==> src/rtl/seg_scan_pkg.sv <==
// seg_scan_pkg: shared types and constants for the four-digit scan driver.
// State encoding, one-hot anode constants, blank segment pattern and the
// digit-index to anode decoder.
package seg_scan_pkg;

  typedef enum logic [1:0] {
    ST_IDLE  = 2'd0,
    ST_SHOW  = 2'd1,
    ST_BLANK = 2'd2
  } state_t;

  localparam logic [3:0] AN_D0   = 4'b0001;
  localparam logic [3:0] AN_D1   = 4'b0010;
  localparam logic [3:0] AN_D2   = 4'b0100;
  localparam logic [3:0] AN_D3   = 4'b1000;
  localparam logic [7:0] SEG_OFF = 8'h00;

  // Map a digit index to its one-hot anode select.
  function automatic logic [3:0] an_sel(input logic [1:0] idx);
    logic [3:0] an;
    case (idx)
      2'd0:    an = AN_D0;
      2'd1:    an = AN_D1;
      2'd2:    an = AN_D2;
      2'd3:    an = AN_D3;
      default: an = 4'b0000;
    endcase
    return an;
  endfunction

endpackage

==> src/rtl/seg_scan_timer.sv <==
// seg_scan_timer: dwell/blank cycle counter for the scan driver.
// Counts up from zero while not cleared; term is high while the count equals
// the terminal value tc (terminal count minus one, supplied by the FSM).
module seg_scan_timer #(
  parameter int CW = 3
) (
  input  logic          clk,
  input  logic          rst,
  input  logic          clr,
  input  logic [CW-1:0] tc,
  output logic          term
);

  logic [CW-1:0] cnt_r;

  // Cycle counter, restarted by the FSM on every state or digit change.
  always_ff @(posedge clk) begin
    if (rst) begin
      cnt_r <= '0;
    end else if (clr) begin
      cnt_r <= '0;
    end else begin
      cnt_r <= cnt_r + CW'(1'b1);
    end
  end

  assign term = (cnt_r == tc);

endmodule

==> src/rtl/seg_scan_drv.sv <==
// seg_scan_drv: time-multiplexed scan driver for a four-digit segment display.
// Snapshots lin0..lin3 at scan start and at every 3->0 wrap, then shows each
// digit for DWELL cycles on a shared segment bus with one-hot anode selects.
// Optional macro SCAN_BLANK_EN inserts BLANK dead cycles after every digit.
module seg_scan_drv
  import seg_scan_pkg::*;
#(
  parameter int DWELL = 4,
  parameter int BLANK = 1
) (
  input  logic       clk,
  input  logic       rst,
  input  logic       enable,
  input  logic [7:0] lin0,
  input  logic [7:0] lin1,
  input  logic [7:0] lin2,
  input  logic [7:0] lin3,
  output logic [7:0] seg_out,
  output logic [3:0] an_out,
  output logic [1:0] digit_idx,
  output logic       frame_done
);

  localparam int MAXV = (DWELL > BLANK) ? DWELL : BLANK;
  localparam int CW   = $clog2(MAXV) + 1;
  localparam logic [CW-1:0] DWELL_TC = CW'(DWELL - 1);
`ifdef SCAN_BLANK_EN
  localparam logic [CW-1:0] BLANK_TC = CW'(BLANK - 1);
`endif

  state_t          state_r;
  state_t          state_s;
  logic [1:0]      idx_r;
  logic [1:0]      idx_s;
  logic [3:0][7:0] snap_r;
  logic            load_s;
  logic            wrap_r;
  logic            wrap_s;
  logic            clr_s;
  logic            term_s;
  logic [CW-1:0]   tc_s;

`ifdef SCAN_BLANK_EN
  assign tc_s = (state_r == ST_BLANK) ? BLANK_TC : DWELL_TC;
`else
  assign tc_s = DWELL_TC;
`endif

  seg_scan_timer #(.CW(CW)) u_timer (
    .clk  (clk),
    .rst  (rst),
    .clr  (clr_s),
    .tc   (tc_s),
    .term (term_s)
  );

  // Next-state logic: digit advance, snapshot reload and wrap detection.
  always_comb begin
    state_s = state_r;
    idx_s   = idx_r;
    load_s  = 1'b0;
    wrap_s  = 1'b0;
    clr_s   = 1'b0;
    if (!enable) begin
      state_s = ST_IDLE;
      idx_s   = 2'd0;
      clr_s   = 1'b1;
    end else begin
      case (state_r)
        ST_IDLE: begin
          state_s = ST_SHOW;
          idx_s   = 2'd0;
          load_s  = 1'b1;
          clr_s   = 1'b1;
        end
        ST_SHOW: begin
          if (term_s) begin
            clr_s = 1'b1;
`ifdef SCAN_BLANK_EN
            state_s = ST_BLANK;
`else
            state_s = ST_SHOW;
            idx_s   = idx_r + 2'd1;
            if (idx_r == 2'd3) begin
              load_s = 1'b1;
              wrap_s = 1'b1;
            end else begin
              load_s = 1'b0;
            end
`endif
          end else begin
            clr_s = 1'b0;
          end
        end
`ifdef SCAN_BLANK_EN
        ST_BLANK: begin
          if (term_s) begin
            clr_s   = 1'b1;
            state_s = ST_SHOW;
            idx_s   = idx_r + 2'd1;
            if (idx_r == 2'd3) begin
              load_s = 1'b1;
              wrap_s = 1'b1;
            end else begin
              load_s = 1'b0;
            end
          end else begin
            clr_s = 1'b0;
          end
        end
`endif
        default: begin
          state_s = ST_IDLE;
          idx_s   = 2'd0;
          clr_s   = 1'b1;
        end
      endcase
    end
  end

  // State, digit index, wrap flag and frame snapshot registers.
  always_ff @(posedge clk) begin
    if (rst) begin
      state_r <= ST_IDLE;
      idx_r   <= 2'd0;
      wrap_r  <= 1'b0;
      snap_r  <= '0;
    end else begin
      state_r <= state_s;
      idx_r   <= idx_s;
      wrap_r  <= wrap_s;
      if (load_s) begin
        snap_r <= {lin3, lin2, lin1, lin0};
      end else begin
        snap_r <= snap_r;
      end
    end
  end

  // Registered outputs decoded from the state; a low enable blanks them at once.
  always_ff @(posedge clk) begin
    if (rst) begin
      seg_out    <= SEG_OFF;
      an_out     <= 4'b0000;
      digit_idx  <= 2'd0;
      frame_done <= 1'b0;
    end else if (enable && (state_r == ST_SHOW)) begin
      seg_out    <= snap_r[idx_r];
      an_out     <= an_sel(idx_r);
      digit_idx  <= idx_r;
      frame_done <= wrap_r;
    end
`ifdef SCAN_BLANK_EN
    else if (enable && (state_r == ST_BLANK)) begin
      seg_out    <= SEG_OFF;
      an_out     <= 4'b0000;
      digit_idx  <= idx_r;
      frame_done <= 1'b0;
    end
`endif
    else begin
      seg_out    <= SEG_OFF;
      an_out     <= 4'b0000;
      digit_idx  <= 2'd0;
      frame_done <= 1'b0;
    end
  end

endmodule
==> config.mk <==
export PLATFORM = asap7
export DESIGN_NAME = seg_scan_drv
export DESIGN_NICKNAME = d
export VERILOG_FILES = /design/src/rtl/seg_scan_pkg.sv /design/src/rtl/seg_scan_timer.sv /design/src/rtl/seg_scan_drv.sv
export SDC_FILE = /design/constraint.sdc
export NUM_CORES = 1
export LEC_CHECK = 0
export BUFFER_PORTS_ARGS = -buffer_cell BUFx2_ASAP7_75t_R
export CAP_MARGIN = 20
export CORE_ASPECT_RATIO = 1.5
export CORE_MARGIN = 2
export CORE_UTILIZATION = 38
export CORNER = BC
export DETAILED_ROUTE_END_ITERATION = 10
export SETUP_SLACK_MARGIN = 20.0
export SKIP_LAST_GASP = 1
export SLEW_MARGIN = 20
export SYNTH_ARGS = -nofsm -noshare
export SYNTH_HDL_FRONTEND = slang
export SYNTH_HIERARCHICAL = 1
export SYNTH_MINIMUM_KEEP_SIZE = 0
export SYNTH_SLANG_ARGS = --single-unit
==> constraint.sdc <==
# times in ps, capacitances in fF
create_clock -name clk -period 290 [get_ports clk]
set_input_delay 58 -clock clk [delete_from_list [all_inputs] [get_ports clk]]
set_output_delay 58 -clock clk [all_outputs]
set_load 5 [all_outputs]
### Word level (Yosys, flattened, before mapping)

Cells that the tools add are included.
W data, S select, Z words.

* bitwise logic cells: 3
* $add $sub $neg: 2
* order comparisons: 1
* mux-type cells: 12
* equal/unequal tests: 6
* reduce and logical (&&, ||, !) cells: 7

Operator list (count)
* $bmux W8 S2: 1
* $pmux W4 S4: 1
* $mux W8: 1
* $mux W1: 6
* $reduce_or A2 Y1: 3
* $eq A2 B1 Y1 const B: 2
* $eq A2 B2 Y1 const B: 2
* $logic_not A2 Y1: 2
* $pmux W2 S2: 1
* $add A3 B1 Y3 const B: 1
* $eq A3 B2 Y1 const B: 1
* $lt A2 B3 Y1 const B: 1
* $not A1 Y1: 3
* $reduce_or A3 Y1: 1
* $add A2 B1 Y2 const B: 1
* $mux W2: 1
* $ne A2 B2 Y1 const B: 1
* $pmux W1 S2: 1
* $logic_and A1 B1 Y1: 1

* word-level logic and storage cells: 43
* input bits: 35
* register bits: 55
* output and inout bits: 15

### Longest topological paths before layout

Gate-level depths: netlist (run 1).

* depth after elaboration: 5
* gate-level depth with buffers: 6
* mapped depth without buffers: 5

### Cells and area by module

Netlist (run 1), hierarchy kept.

Modules (own cells, without submodules)
* seg_scan_drv: seq. area each 14.872 um2, cells an instance 250, times used 1, area each 31.493 um2
* seg_scan_timer: seq. area each 0.875 um2, cells an instance 14, times used 1, area each 2.231 um2

### Worst setup path before layout (run 1)

OpenSTA, ideal clock, no wires.

* path type: register to register
* start: register u_timer.cnt_r[2]
* end: register snap_r[0] (netlist name)
* data arrival time: 167.6 ps
* path buffers: 1
* cell stages (with the launch flop): 7
* setup time: 15.2 ps
* period minus slack after synthesis: 182.8 ps
* setup slack: 107.2 ps
* required time: 274.8 ps
* cell sequence: DFFHQNx1 XOR2x1 AND3x2 AO31x2 BUFx3 AO21x1 OA211x2

* longest elaborated chain between the ends: 4

RTL lines
* from (decl): line seg_scan_timer.sv:14 `logic [CW-1:0] cnt_r;`
* from (signal assigned): line seg_scan_timer.sv:23 `cnt_r <= cnt_r + CW'(1'b1);`
* $eq A3 B2 Y1: line seg_scan_timer.sv:27 `assign term = (cnt_r == tc);`
* named net term_s: line seg_scan_drv.sv:40 `logic term_s;`
* $mux W1: line seg_scan_drv.sv:77 `if (term_s) begin`
* $pmux W1 S2: line seg_scan_drv.sv:69 `case (state_r)`
* $mux W1: line seg_scan_drv.sv:64 `if (!enable) begin`
* to (signal assigned): line seg_scan_drv.sv:133 `snap_r <= {lin3, lin2, lin1, lin0};`
* to (signal assigned): line seg_scan_drv.sv:135 `snap_r <= snap_r;`
* to (decl): line seg_scan_drv.sv:35 `logic [3:0][7:0] snap_r;`

The timed path passes the listed nets, and every way through them passes these cells.
A chain may end at the register's enable or synchronous reset.

### Final worst setup path (run 1)

* start: register u_timer.cnt_r[2]
* end: register snap_r[11] (netlist name)

The elaborated chain is that of the path after synthesis.

==> reports/qor.yml, run 1 <==
die:
  fp.dieH_um: 15.54
  fp.dieW_um: 11.69
  dieArea_um2: 181.6
  io_pins: 50
  num_rows: 42
  core_um2: 86.34
  initial_core_util_pct: 39.06
detailed_routing:
  dr.first_iter.drc_count: 49
  drc: 0
  dr_wl_m4_um: 53
  finalWirelength_um: 675
  routed-wl-m3_um: 344
  wl_m2_um: 241
  wl_per_cell_um: 1.726
  vias: 2218
  vias_per_cell: 5.673
  ant_nets: 0
  dr.pass1.iters: 4
critical_path:
  crit_type: "reg -> reg"
  cp.required_ps: 333
  arrival_ps: 265
  startpoint_type: "flop"
  endpoint_kind: "flop"
  crit_fanout: 32
synthesis:
  ys_warn_count: 33
  syn_area_um2: 33.72
  seq_area_frac_synth_pct: 46.69
  synth_comb_area_leader: "compound AO/OA/AOI/OAI gates"
  ys_types: 21
  synth_xor_area_share_pct: 2.551
  yosysTopAreaCellShare_pct: 46.69
  synth_compound_area_share_pct: 28.62
  yosysTopAreaCell: "DFFHQNx1"
  syn-instance-count: 264
  syn_area_per_cell_um2: 0.1277
  yosys-top-cells-area: "DFFHQNx1 (47%), OA211x2 (17%), AO21x1 (8.6%)"
  synth_fa_ha_area_share_pct: 0
  ys_ff_latch: 54
  yosys.area_share.simple_pct: 9.901
cts:
  cts_made_buffers: 5
  htreeDepth: 2
  cts_hold_repair.buffers: 0
  postCtsSetupBuffers: 0
  cts_root_buf: "BUFx4"
  cts_tree: "done"
  clock_latency_ps: 44
  clk_pin_slew_worst_paths_ps: 21
  cts_sinks: 54
  clk_path_buf_depth: 2
  ctsResizeCount: 0
cells_and_area:
  area_delta_synth_final_pct: 16.60
  fin_area_um2: 39.32
  final_nets: 342
  layout_commonest_cell: "DFFHQNx1"
  drive_above_1_share_pct: 42.02
  antenna_cells: 0
  layout_common_cells: "DFFHQNx1 (54), INVx1 (52), BUFx2 (51)"
grt:
  first_global_vias: 2109
  grt_pass1_wl_um: 1056
  grt_usage_pct: 4.561
  grt_max_degree: 38
  grt_overflow: 0
timing:
  worst_slew_pin_slew_ps: 88.21
  fin_worst_skew_ps: 3.555
  maxSlewViolCount: 0
  max_freq_ghz: 4.518
  min_period_ps: 221.3
  hold_violations: 0
  rsz0062_at_grt: "false"
  whs_ps: 31.92
  setup_viol: 0
  max-slew-margin-rel_pct: 72.44
  timing.setup.tns_ps: 0
  finalCritPeriodShare_pct: 76.32
place:
  dpl.hpwl_um: 493.7
  port_buffers: 49
  finalWeightedCongestion: 0.5161
  placed_area_um2: 38.67
hold_path:
  hp-class: "in -> reg"
power_and_ir_drop:
  leakage_uw: 0.02251
  p_per_area_mw_per_mm2: 13020
  peakVddDrop_uv: 3936
status:
  status: "finished clean"
flow_run:
  max_cap_violations: 0
==> power breakdown <==
group / switching [uW] / internal, uW / leakage, uW
logic: 32.7 / 44.1 / 0.0133
clock network: 83.1 / 50.6 / 0.000468
registers: 7.07 / 295 / 0.00877
==> flip-flops by register name (all words and copies together) (netlist names) <==
register       flops
snap_r            32
seg_out            8
an_out             4
u_timer/cnt_r      3
digit_idx          2
idx_r              2
frame_done         1
state_r            1
wrap_r             1
==> critical path, stage by stage (launching register included) <==
cell and delay, ps:
DFFHQNx1 50, XOR2x1 19, AND3x2 29, AO31x2 41, NAND2x1 10, BUFx3 31, OA211x2 33
==> cells in the mapped netlist <==
master,n
XNOR2x2,1
OA21x2,8
AND3x2,1
TIEHIx1,1
AND3x1,7
BUFx3,8
AND2x2,6
TIELOx1,1
AO31x2,1
BUFx2,11
XOR2x1,4
OA211x2,48
AO21x1,33
NOR2x1,2
BUFx6f,1
INVx2,2
NAND2x1,17
OR3x1,5
INVx1,52
OAI21x1,1
DFFHQNx1,54
==> cells by family (layout without fill, tap and decap cells) <==
logic type	after synthesis	count (layout)
compound gates	91	91
buf+inv	74	116
flops	54	54
simple gates	38	38
xor+xnor	5	5
other cells	2	3
==> cell type report <==
class	count	area (um^2)
Tap cell	84	2.449
Fill cell	457	47.02
Timing Repair Buffer	55	4.097
Tie cell	3	0.1312
Inverter	54	2.391
Sequential cell	54	15.75
Multi-Input combinational cell	134	13.85
Clock buffer	7	0.6561
==> metrics by stage <==
stage / worst slack (ps) / utilization [%] / power, uW / instances
after detailed placement: 65.35 / 44.78 / 389.8 / 384
after global placement: 68.40 / 44.78 / 389.3 / 384
after CTS: 69.91 / 45.54 / 514.9 / 391
final: 68.67 / 45.54 / 512.2 / 391
after floorplan: 107.2 / - / 375.4 / 265
after global routing: 57.89 / 45.54 / 527.1 / 391
==> final timing paths <==
check / from / end / slack (ps) / depth (start not counted)
setup / recovery: u_timer/cnt_r[2] / snap_r[11] / 69 / 6
setup reg to reg: u_timer/cnt_r[2] / snap_r[11] / 69 / 6
hold / removal: lin3[5] / snap_r[29] / 32 / 2
hold reg to reg: wrap_r / frame_done / 33 / 1
==> metal layers <==
layer	share of wire (%)	vias to the layer above	GRT usage, %
M3	51	107	9.571
M6	0	0	0
M7	0	-	0
M2	36	1136	8.844
M1	-	945	-
M4	7.9	30	1.737
M5	5.2	0	1.979
No activity file was read; power rests on OpenSTA's default activity.
==> run 2: changes to the inputs <==
--- a/config.mk
+++ b/config.mk
@@ -5,6 +5,7 @@
 export SDC_FILE = /design/constraint.sdc
 export NUM_CORES = 1
 export LEC_CHECK = 0
+export ABC_AREA = 1
 export BUFFER_PORTS_ARGS = -buffer_cell BUFx2_ASAP7_75t_R
 export CAP_MARGIN = 20
 export CORE_ASPECT_RATIO = 1.5
==> constraint.sdc (replaced) <==
# times in ps, capacitances in fF
create_clock -name clk -period 215 [get_ports clk]
set_input_delay 43 -clock clk [delete_from_list [all_inputs] [get_ports clk]]
set_output_delay 43 -clock clk [all_outputs]
set_load 5 [all_outputs]
==> run 2 against run 1 <==
Register-to-register slack worse by 48 ps. Global-route usage is 0.17 points lower. Clock power increased by 40%. Final cell count grew 6.9%. Critical path type unchanged. Critical endpoint is now snap_r[5].
==> reports/qor.yml, run 2 <==
status:
  status: "finished clean"
timing:
  max_freq_ghz: 5.157
  hold_violations: 0
  timing.setup.tns_ps: 0
  finalCritPeriodShare_pct: 90.19
  min_period_ps: 193.9
  max-slew-margin-rel_pct: 65.87
  fin_ws_ps: 21.09
  setup_viol: 0
  fin_worst_skew_ps: 2.813
  rsz0062_at_grt: "false"
  maxSlewViolCount: 0
  worst_slew_pin_slew_ps: 109.2
cells_and_area:
  instances_no_fill: 418
  final_nets: 365
  largest_register_ffs: 32
  drive_above_1_share_pct: 23.33
  regMostFlops: "snap_r"
  final_util_pct: 45.52
  fin_area_um2: 43.22
  reg_top3: "snap_r: 32 flops, seg_out: 8 flops, an_out: 4 flops"
  antenna_cells: 0
  area_delta_synth_final_pct: 16.28
  layout_commonest_cell: "DFFHQNx1"
  layout_common_cells: "DFFHQNx1 (53), INVx1 (52), BUFx2 (49)"
die:
  fp.dieH_um: 16.11
  dieArea_um2: 194.5
  initial_core_util_pct: 39.14
  core_um2: 94.95
  io_pins: 50
  num_rows: 44
  fp.dieW_um: 12.07
detailed_routing:
  vias_per_cell: 5.488
  finalWirelength_um: 669
  wl_m2_um: 260
  vias: 2294
  routed-wl-m3_um: 320
  dr_wl_m4_um: 52
  wl_per_cell_um: 1.600
  dr.pass1.iters: 2
  ant_nets: 0
  drc: 0
  dr.first_iter.drc_count: 42
hold_path:
  hold_start: "lin2[5]"
  hp-class: "in -> reg"
  holdPathEnd: "snap_r[21]"
  min_path_cells: 3
synthesis:
  ys_ff_latch: 54
  ys_top_cells_by_count: "DFFHQNx1 (54), INVx1 (52), AOI21x1 (43), NAND2x1 (34), OAI21x1 (33)"
  syn_area_per_cell_um2: 0.1318
  yosysMostFrequentCell: "DFFHQNx1"
  syn-instance-count: 282
  yosysTopAreaCell: "DFFHQNx1"
  ys_warn_count: 33
  ys.flop_type: "DFFHQNx1"
  seq_area_frac_synth_pct: 42.37
  ys_types: 26
  yosysTopAreaCellShare_pct: 42.37
  yosys-top-cells-area: "DFFHQNx1 (42%), AOI21x1 (13%), OAI21x1 (10%)"
  syn_area_um2: 37.16
  synthArstFlopShare_pct: 0
cts:
  clk_path_buf_depth: 2
  cts_sinks: 54
  cts_made_buffers: 5
  clk_pin_slew_worst_paths_ps: 22
  clock_latency_ps: 44
  cts_hold_repair.buffers: 0
  cts_root_buf: "BUFx4"
  htreeDepth: 2
  cts_tree: "done"
critical_path:
  crit_type: "reg -> reg"
  cp.required_ps: 246
  cpMaxStageDelayCell: "DFFHQNx2"
  cp_cell_sequence: "XOR2x1 > NAND2x2 > NOR2x2 > NAND2x1 > AOI21x1 > BUFx10 > NAND2x1 > AOI21x1"
  arrival_ps: 225
  crit_fanout: 32
  ff2ff_path_depth: 8
  startpoint_type: "flop"
  r2r_end: "snap_r[5]"
  r2r_setup_slack_ps: 21
  endpoint_kind: "flop"
  r2r_start: "u_timer/cnt_r[0]"
  critical_path.max_stage_delay_ps: 54
grt:
  grt_overflow: 0
  grt_usage_pct: 4.389
  first_global_vias: 2245
  grt_max_degree: 33
  grt_pass1_wl_um: 1111
flow_run:
  max_cap_violations: 0
power_and_ir_drop:
  peakVddDrop_uv: 4884
  leakage_uw: 0.02472
  p_per_area_mw_per_mm2: 15960
place:
  dp.cells: 409
  port_buffers: 49
  post-place-ws_ps: 21.50
  finalWeightedCongestion: 0.5344
  placed_area_um2: 42.27
  dpl.hpwl_um: 492.6
==> run 2: cell count changes in the layout (fill, tap and decap cells not counted), moves of 4 or more <==
cell	delta
NAND2x1	+17
AOI21x1	+43
AOI22x1	+16
OA211x2	-48
OR3x1	-4
OA21x2	-7
OAI21x1	+32
AO21x1	-32
NOR2x1	+7
==> run 2: kinds of logic (layout without fill, tap and decap cells) <==
logic type / count (synthesis) / count (layout) / synth area share [%]
AOI/OAI and AO/OA: 94 / 94 / 30.64
xor gates and xnor gates: 4 / 4 / 1.765
buffers and inverters: 70 / 117 / 10.87
DFF: 54 / 54 / 42.37
other: 2 / 3 / 0.2354
and+or+nand+nor: 58 / 58 / 14.12
==> run 2: layer usage <==
layer / track usage, % / part of all wire [%] / up-vias
M6: 0 / 0 / 0
M1: - / - / 982
M3: 8.542 / 48 / 96
M2: 9.192 / 39 / 1185
M7: 0 / 0 / -
M4: 1.651 / 7.8 / 31
M5: 2.069 / 5.4 / 0
==> run 2: timing repair <==
item | in CTS | in global routing
endpoints found under the hold margin | 0 | 0
endpoints found under the setup margin | 0 | 29
setup buffers | 0 | 2
resized for setup | 0 | 3
==> run 2: critical path: cells and delay by family (launching register included) <==
kind                      cells  cell delay (ps)
xor gates and xnor gates      1               17
AOI/OAI and AO/OA             2               22
buffers and inverters         1               25
and+or+nand+nor               4               48
DFF                           1               54
==> run 2: worst max path at each step <==
stage,from,to,slack (ps),depth (start not counted)
finish,u_timer/cnt_r[0],snap_r[5],21,8
global route,u_timer/cnt_r[0],snap_r[6],20,8
CTS,u_timer/cnt_r[0],snap_r[23],22,8
detailed placement,u_timer/cnt_r[0],snap_r[23],21,8
global placement,u_timer/cnt_r[2],snap_r[0],24,8
floorplan,u_timer/cnt_r[2],snap_r[0],22,9
==> run 2: area by class of cell <==
class,count,area [um^2]
clock buffer,6,0.6269
clock inverter,1,0.07290
fill,520,51.73
inverter,54,2.406
multi-input combinational,156,17.29
sequential,54,15.76
tap,88,2.566
tie,3,0.1312
timing repair buffer,56,4.359
==> run 2: where the power goes <==
part | switching [uW] | leakage (uW) | total (uW) | internal, uW
Combinational | 67.7 | 0.0153 | 105 | 37.0
Sequential | 4.51 | 0.00887 | 397 | 392
Clock | 118 | 0.000516 | 188 | 70.1
==> run 2: through the flow <==
stage | hold WS [ps] | total power (uW)
floorplan | 32.75 | 496.6
global placement | 34.10 | 516.2
detailed placement | 34.05 | 516.9
CTS | 11.13 | 695.3
global route | 9.901 | 711.6
finish | 11.67 | 689.6
==> run 3: changes to the inputs <==
--- a/config.mk
+++ b/config.mk
@@ -6,13 +6,13 @@
 export NUM_CORES = 1
 export LEC_CHECK = 0
 export ABC_AREA = 1
-export BUFFER_PORTS_ARGS = -buffer_cell BUFx2_ASAP7_75t_R
 export CAP_MARGIN = 20
 export CORE_ASPECT_RATIO = 1.5
 export CORE_MARGIN = 2
 export CORE_UTILIZATION = 38
 export CORNER = BC
 export DETAILED_ROUTE_END_ITERATION = 10
+export DONT_BUFFER_PORTS = 1
 export SETUP_SLACK_MARGIN = 20.0
 export SKIP_LAST_GASP = 1
 export SLEW_MARGIN = 20
==> run 3 against run 2 <==
Critical path depth is the same. Sequential cell count is the same. Sequential power about the same. Clock-buffer cell count is the same. Clock power up 5%. Sequential share of layout area is 1.1 points higher. Global-route usage increased by 0.083 points. Combinational power about the same. Non-clock buffer count down 16. Maximum frequency increased by 3.6%. Cell area decreased by 2.8%. Setup slack gained 6.7 ps. Critical endpoint is now snap_r[15]. Largest power group unchanged.
==> reports/qor.yml, run 3 (synthesis gave the netlist of run 2 again) <==
critical_path:
  startpoint_type: "flop"
  crit_type: "reg -> reg"
  crit_fanout: 21
  endpoint_kind: "flop"
  arrival_ps: 220
  cp.required_ps: 248
power_and_ir_drop:
  swShare_pct: 28.24
  peakVddDrop_uv: 4212
  combPwrFrac_pct: 14.9
  leakage_uw: 0.02339
  p_per_area_mw_per_mm2: 16650
  switching_power_uw: 197.4
  clockPowerShare_pct: 28.3
  p_int_uw: 501.6
  seqPwrFrac_pct: 56.8
cts:
  clk_pin_slew_worst_paths_ps: 23
  cts_tree: "done"
  postCtsSetupBuffers: 0
  cts_root_buf: "BUFx4"
  clk_path_buf_depth: 2
  htreeDepth: 2
  cts_sinks: 54
  clock_latency_ps: 45
  cts_made_buffers: 5
timing:
  max_freq_ghz: 5.341
  hold_violations: 0
  min_period_ps: 187.2
  rsz0062_at_grt: "false"
  finalCritPeriodShare_pct: 87.08
  maxSlewViolCount: 0
  worst_slew_pin_slew_ps: 161.6
  timing.setup.tns_ps: 0
  max-slew-margin-rel_pct: 49.51
  fin_worst_skew_ps: 3.342
  whs_ps: 1.372
  setup_viol: 0
grt:
  grt_usage_pct: 4.472
  grt_max_degree: 31
  grt_overflow: 0
  grt_pass1_wl_um: 1128
  first_global_vias: 2195
detailed_routing:
  vias: 2223
  dr.first_iter.drc_count: 39
  dr.pass1.iters: 2
  ant_nets: 0
  vias_per_cell: 5.516
  drc: 0
  wl_per_cell_um: 1.715
  finalWirelength_um: 691
cells_and_area:
  drive_above_1_share_pct: 19.68
  fill_cells: 509
  multi_input_area_um2: 17.29
  final_nets: 349
  reg_top3: "snap_r: 32 flops, seg_out: 8 flops, an_out: 4 flops"
  instances_no_fill: 403
  layout_commonest_cell: "DFFHQNx1"
  seq_area_um2: 15.76
  largest_register_ffs: 32
  area_delta_synth_final_pct: 12.99
  final_util_pct: 44.23
  regMostFlops: "snap_r"
  antenna_cells: 0
  layout_common_cells: "DFFHQNx1 (53), INVx1 (52), AOI21x1 (43)"
die:
  io_pins: 50
  initial_core_util_pct: 39.14
  fp.dieH_um: 16.11
  core_um2: 94.95
  dieArea_um2: 194.5
  fp.dieW_um: 12.07
  num_rows: 44
place:
  dpl.hpwl_um: 519.7
  dp.cells: 361
  finalWeightedCongestion: 0.5339
  port_buffers: 0
flow_run:
  max_cap_violations: 0
hold_path:
  hp-class: "in -> reg"
status:
  status: "finished clean"
[run 3: changes by cell type in the layout (fill, tap and decap cells not counted)]
cell,change
INVx3,+1
BUFx2,-15
BUFx10,-1
[run 3: power by group through the flow]
stage	registers, uW	logic [uW]	clock network (uW)
floorplan	412	85.1	0
global placement	412	80.1	0
detailed placement	412	80.6	0
CTS	397	105	202
global route	398	110	211
finish	397	104	198
[run 3: critical path, cell delays in order, from the launching register on]
cell,delay [ps]
DFFHQNx2,55
XOR2x1,17
NAND2x2,9
NOR2x2,14
NAND2x1,13
AOI21x1,15
BUFx6f,25
NAND2x1,11
AOI21x1,9
[run 3: path summary, 6_finish.rpt]
kind	start	endpoint	slack [ps]	cells past startpoint
setup / recovery	u_timer/cnt_r[0]	snap_r[15]	28	8
hold / removal	rst	state_r[0]	1	1
setup reg to reg	u_timer/cnt_r[0]	snap_r[15]	28	8
hold reg to reg	wrap_r	frame_done	34	1
[run 3: per-stage QoR]
stage	power, uW	setup slack (ps)	cell area, um^2
final	699.0	27.78	41.99
after global routing	719.0	21.17	41.99
after CTS	703.8	25.81	41.90
after detailed placement	492.6	27.29	38.72
after global placement	492.0	27.75	38.72
after floorplan	496.6	22.02	37.21
[run 3: layout make-up]
cell class / count / share of cell area, %
clock buffer: 6 / 1.493
clock inverter: 2 / 0.3472
inverter: 54 / 5.729
multi-input combinational: 156 / 41.18
sequential: 54 / 37.53
tap: 88 / 6.111
tie: 3 / 0.3125
timing repair buffer: 40 / 7.292
[run 3: routing by layer]
| metal | share of wire (%) | vias up | routed length (um) | GRT usage (%) |
|---|---|---|---|---|
| M1 | - | 951 | - | - |
| M5 | 5.2 | 0 | 36 | 2.253 |
| M6 | 0 | 0 | 0 | 0 |
| M2 | 40 | 1179 | 277 | 9.182 |
| M7 | 0 | - | 0 | 0 |
| M4 | 4.9 | 30 | 34 | 1.248 |
| M3 | 50 | 63 | 343 | 9.076 |
[run 3: repair_timing]
action | 4_1_cts | 5_1_grt
hold buffers | 33 | 1
hold endpoints to repair | 32 | 1
resized for setup | 0 | 1
endpoints found under the setup margin | 0 | 3
